**src/rtl/hub75_scanner.sv**
```systemverilog
// HUB75 panel scanner: reads a 64x32 RGB565 framebuffer and drives
// a 1/16-scan panel using binary-code-modulated bit planes.
// Ports:
//   clk, reset                        sole clock, sync active-high reset
//   read_addr, read_en                framebuffer read {row, col}
//   read_data_top, read_data_bottom   pixels of row r and r+16 (1 clk latency)
//   hub75_red/green/blue              bit0 = top half, bit1 = bottom half
//   hub75_addr, hub75_clk, hub75_latch, hub75_oe (active low)
//   frame_done                        1-clk pulse after each full frame
//   brightness (HUB75_BRIGHTNESS_EN)  OE duty in 1/16 steps, sampled at DISPLAY entry
module hub75_scanner #(
  parameter int BASE_TIME = 8,
  parameter int PLANES    = 5
) (
  input  logic        clk,
  input  logic        reset,
`ifdef HUB75_BRIGHTNESS_EN
  input  logic [3:0]  brightness,
`endif
  output logic [9:0]  read_addr,
  output logic        read_en,
  input  logic [15:0] read_data_top,
  input  logic [15:0] read_data_bottom,
  output logic [1:0]  hub75_red,
  output logic [1:0]  hub75_green,
  output logic [1:0]  hub75_blue,
  output logic [3:0]  hub75_addr,
  output logic        hub75_clk,
  output logic        hub75_latch,
  output logic        hub75_oe,
  output logic        frame_done
);

  typedef enum logic [2:0] {
    IDLE, PREFETCH, SHIFT, LATCH, DISPLAY
  } state_t;

  state_t      state, state_n;
  logic [3:0]  row;
  logic [2:0]  plane;
  logic [5:0]  col;
  logic [15:0] cnt;
  logic [15:0] disp_len;
  logic [3:0]  off;
  logic        shift_last;
  logic        disp_last;
  logic        frame_last;
  logic [1:0]  red_q, green_q, blue_q;
  logic [3:0]  addr_q;
  logic        done_q;

  assign disp_len   = 16'(BASE_TIME) << plane;
  // planes are MSB-aligned within each 5-bit channel field
  assign off        = 4'(5 - PLANES) + {1'b0, plane};
  assign shift_last = (state == SHIFT) && (cnt == 16'd127);
  assign disp_last  = (state == DISPLAY) && (cnt == disp_len - 16'd1);
  assign frame_last = (row == 4'd15) && (plane == 3'(PLANES - 1));

  always_ff @(posedge clk) begin
    if (reset) state <= IDLE;
    else       state <= state_n;
  end

  always_comb begin
    state_n = state;
    unique case (state)
      IDLE:     state_n = PREFETCH;
      PREFETCH: state_n = SHIFT;
      SHIFT:    if (shift_last) state_n = LATCH;
      LATCH:    state_n = DISPLAY;
      DISPLAY:  if (disp_last) state_n = PREFETCH;
      default:  state_n = IDLE;
    endcase
  end

`ifdef HUB75_BRIGHTNESS_EN
  logic [15:0] on_len;
  logic [19:0] on_prod;

  assign on_prod = (20'(brightness) + 20'd1) * 20'(disp_len);

  always_ff @(posedge clk) begin
    if (reset)               on_len <= '0;
    else if (state == LATCH) on_len <= 16'(on_prod >> 4);
  end

  assign hub75_oe = !((state == DISPLAY) && (cnt < on_len));
`else
  assign hub75_oe = (state != DISPLAY);
`endif

  always_ff @(posedge clk) begin
    if (reset) begin
      row     <= '0;
      plane   <= '0;
      col     <= '0;
      cnt     <= '0;
      red_q   <= '0;
      green_q <= '0;
      blue_q  <= '0;
      addr_q  <= '0;
      done_q  <= 1'b0;
    end else begin
      done_q <= 1'b0;
      unique case (state)
        SHIFT: begin
          cnt <= cnt + 16'd1;
          // phase 0: capture column c; phase 1 then shows c+1 address
          if (!cnt[0]) begin
            red_q   <= {read_data_bottom[4'd11 + off],
                        read_data_top[4'd11 + off]};
            green_q <= {read_data_bottom[4'd6 + off],
                        read_data_top[4'd6 + off]};
            blue_q  <= {read_data_bottom[off],
                        read_data_top[off]};
            if (col != 6'd63) col <= col + 6'd1;
          end
          if (shift_last) begin
            cnt    <= '0;
            addr_q <= row;
          end
        end
        DISPLAY: begin
          cnt <= cnt + 16'd1;
          if (disp_last) begin
            cnt    <= '0;
            col    <= '0;
            done_q <= frame_last;
            if (plane == 3'(PLANES - 1)) begin
              plane <= '0;
              row   <= row + 4'd1;
            end else begin
              plane <= plane + 3'd1;
            end
          end
        end
        default: cnt <= '0;
      endcase
    end
  end

  assign read_en     = (state == PREFETCH) || (state == SHIFT);
  assign read_addr   = {row, col};
  assign hub75_clk   = (state == SHIFT) && cnt[0];
  assign hub75_latch = (state == LATCH);
  assign hub75_red   = red_q;
  assign hub75_green = green_q;
  assign hub75_blue  = blue_q;
  assign hub75_addr  = addr_q;
  assign frame_done  = done_q;

endmodule

```
**config.mk**
```make
export PLATFORM = ihp-sg13g2
export DESIGN_NAME = hub75_scanner
export DESIGN_NICKNAME = d
export VERILOG_FILES = /design/src/rtl/hub75_scanner.sv
export SDC_FILE = /design/constraint.sdc
export NUM_CORES = 1
export LEC_CHECK = 0
export ABC_AREA = 1
export BUFFER_PORTS_ARGS = -buffer_cell sg13g2_buf_4
export CAP_MARGIN = 20
export CORE_ASPECT_RATIO = 1.1
export CORE_MARGIN = 25
export CORE_UTILIZATION = 44
export CTS_CLUSTER_DIAMETER = 150
export DETAILED_ROUTE_END_ITERATION = 7
export GPL_TIMING_DRIVEN = 0
export MAX_ROUTING_LAYER = Metal4
export PLACE_DENSITY = 0.67
export SKIP_CTS_REPAIR_TIMING = 1
export SLEW_MARGIN = 20
export SYNTH_ARGS = -nofsm -noshare
export SYNTH_HDL_FRONTEND = slang
export SYNTH_SLANG_ARGS = --single-unit
```
**constraint.sdc**
```tcl
create_clock -name clk -period 3.39 [get_ports clk]
set_input_delay 0.1695 -clock clk [delete_from_list [all_inputs] [get_ports clk]]
set_output_delay 0.1695 -clock clk [all_outputs]
set_load 0.01 [all_outputs]
```
==> metrics.md <==
| Metric | Value |
|---|---|
| Status | `completed` |
| Clock transition at path regs | `roughly 50 ps` |
| # IOs | `59` |
| Final setup fails | `0` |
| Final Hold Fails | `0` |
| Max IR drop VDD | `between 2 and 2.5 mV` |
| Largest net degree at the start of global routing | `9` |
| Least-Margin Pin Slew | `around 220 ps` |
| GPL Wtd Cong | `approximately 0.68` |
| CTS Buf Count | `9` |
| Pwr per Cell Area | `around 180 nW/um^2` |
| DRT antenna net count | `0` |
| Post-synthesis sequential area ratio | `46.5%` |
| Synth Register Bits | `between 40 and 50` |
| CP arrival | `between 2000 and 2500 ps` |
| Count leader, synth | `dfrbpq_1` |
| Tcrit/Tclk final | `56.8%` |
| Initial antenna violation count | `0` |
| GR Util All Layers | `between 8 and 9%` |
| Die area | `around 23,000 sq um` |
| Die Span X | `around 150 microns` |
| DIE HEIGHT | `~160 microns` |
| Crit-path cells | `buf_8 > buf_1 > inv_4 > buf_1 > nor2_1 > xnor2_1 > nand2_1 > nor4_1 > nand2_1 > nor3_2 > nand3_1 > nor3_1` |
| Netlist cell types | `32` |
| R2R depth | `12` |
| Routed wl Metal3 | `roughly 4400 microns` |
| Proportion of layout cells with a drive suffix above 1 | `between 10% and 20%` |
| YS warnings | `1` |
| Rel. slew slack | `91.2%` |
| P&R area growth vs syn | `30.2%` |
| Avg Inst Size Synth | `approximately 14 sq um` |
| Max stage delay on crit path | `between 200 and 250 ps` |
| Crit-path max FO | `8` |
| Max Fclk | `slightly above 0.5 GHz` |
| Post-synth top cells | `dfrbpq_1, inv_1, nor2_1, a21oi_1, nand2_1` |
| Setup WS post-layout | `roughly 1500 ps` |
| Worst Setup Start Kind | `register` |
| Layout Nets | `around 470` |
| Vias in the first global route | `2,477` |
| Main flop type after synthesis | `dfrbpq_1` |
| ANT cells | `0` |
| Initial Util | `between 40% and 50%` |
| Metal4 routed WL | `228 microns` |
| DRT Metal2 WL | `between 5000 and 6000 microns` |
| Vias | `2,435` |
| Worst skew pair latency | `approximately 230 ps` |
| Worst min-delay path class | `input pin to register` |
| CP endpoint kind | `register` |
| Kind of critical path | `register to register` |
| TritonCTS clock tree | `built` |
| Place WS | `about 1500 ps` |
| Largest area contributor in the synthesized netlist | `dfrbpq_1` |
| Slowest cell on the critical path | `nand2_1` |
| H-tree depth | `3` |
| Reg2reg start | `plane[2]$_SDFFE_PP0P_` |
| Total of max-cap violations | `0` |
| Clock Skews | `about 7 ps` |
| Setup TNS | `0 ps` |
| Synth top area cells | `dfrbpq_1, a21oi_1, nor2_1` |
| DR WL/cell | `22.9 microns` |
| Worst Setup SP | `plane[2]$_SDFFE_PP0P_` |
| Netlist Area Pre-Place | `4530 sq um` |
| Cells after synthesis | `320` |
| Row count | `27` |
| Critical Path RT | `3490 ps` |
| TAP cells | `0` |
| R2r setup slk | `approximately 1500 ps` |
| Critical Path End | `frame_done$_SDFF_PP0_` |
| Detail-routed via count per cell | `5.50` |
| Detailed-route DRC error count | `0` |
| Max Slew Vio Count | `0` |
| Global route overflow | `0` |
| Max-fanout violation count | `0` |
| Hpwl dp | `~8400 microns` |
| First-pass GRT wire length | `~16,000 microns` |
| Initial DRC Count | `approximately 190` |
| Post-synth top area share | `between 40% and 50%` |
| Cell leakage power | `between 200 and 300 nW` |
| DRT Pass-1 Iters | `4` |
| FF-to-FF End | `frame_done$_SDFF_PP0_` |
| Crit path time final | `between 1500 and 2000 ps` |
| Clk buf depth | `2` |
| Core ar. | `9800 sq um` |
| Clk sinks | `43` |
| IO Port Bufs | `58` |
| Detailed Route WL | `around 10,000 microns` |
| RSZ-0062 raised after global routing | `false` |
| CTS root buf | `buf_4` |
[report_power, final]
group / internal [mW] / switching [mW]
Combinational: 0.0504 / 0.0497
Clock: 0.102 / 0.118
Sequential: 0.707 / 0.00888
[worst min-delay path by stage]
stage,startpoint,to,cells past startpoint
floorplan,hub75_addr[2]$_SDFFE_PP0P_,hub75_addr[2]$_SDFFE_PP0P_,2
CTS,reset,hub75_blue[0]$_SDFFE_PP0P_,3
finish,reset,hub75_blue[0]$_SDFFE_PP0P_,3
global placement,col[5]$_SDFFE_PP0P_,col[5]$_SDFFE_PP0P_,2
global route,reset,hub75_blue[0]$_SDFFE_PP0P_,3
detailed placement,col[5]$_SDFFE_PP0P_,col[5]$_SDFFE_PP0P_,2
[metrics by stage]
step | area, sq um | std cells | power (mW) | hold slack [ps] | utilization, %
after floorplan | 4830 | 362 | 0.769 | 290 | -
after detailed placement | 5740 | 429 | 0.827 | 292 | 58.6
after CTS | 5900 | 443 | 1.05 | 163 | 60.2
after global routing | 5900 | 443 | 1.08 | 166 | 60.2
final | 5900 | 443 | 1.04 | 165 | 60.2
after global placement | 5680 | 420 | 0.824 | 290 | 57.9
[metal layers]
metal	share of wire (%)	global-route usage, %	vias up
Metal1	-	-	1320
Metal2	55	16.8	1064
Metal3	43	9.23	51
Metal4	2.2	0.0609	0
Metal5	0	-	-
[placed cells by master, fill, tap and decap left out, drive strengths merged, types with 12 or more instances in the layout]
master / instances
inv: 46
o21ai: 20
dfrbpq: 43
a21oi: 35
nor3: 31
a22oi: 13
nand3: 12
nor2: 40
nand2: 37
buf: 82
tiehi: 43
[state kept, by name, summed over array words and instances (netlist names)]
| name | flops |
|---|---|
| hub75_green | 2 |
| frame_done | 1 |
| plane | 3 |
| hub75_blue | 2 |
| col | 6 |
| row | 4 |
| cnt | 16 |
| hub75_addr | 4 |
| state | 3 |
| hub75_red | 2 |
[kinds of logic (layout without fill, tap and decap cells)]
logic type                after synthesis  in the layout  share of synthesized area [%]
and+or+nand+nor                       149            149                           28.8
AOI/OAI and AO/OA                      72             72                           15.3
buffers and inverters                  47            128                           6.49
DFF                                    43             43                           46.5
xor gates and xnor gates                7              7                           2.24
other                                   1             43                          0.160
muxes                                   1              1                          0.401
[worst max-delay path, delay by kind of cell, from the launching register on]
kind	cells	cell delay, ps
buffers and inverters	4	490
XOR/XNOR	1	160
flip-flops	1	190
AND/OR/NAND/NOR	7	960
[cell type report]
cell class,instances,area [sq um]
timing repair buffer,67,907
clock buffer,9,131
sequential,43,2110
fill,569,3900
multi-input combinational,229,2120
clock inverter,5,27.2
buffer,6,63.5
tie,43,312
inverter,41,230
Power figures use the tool's default switching activity.
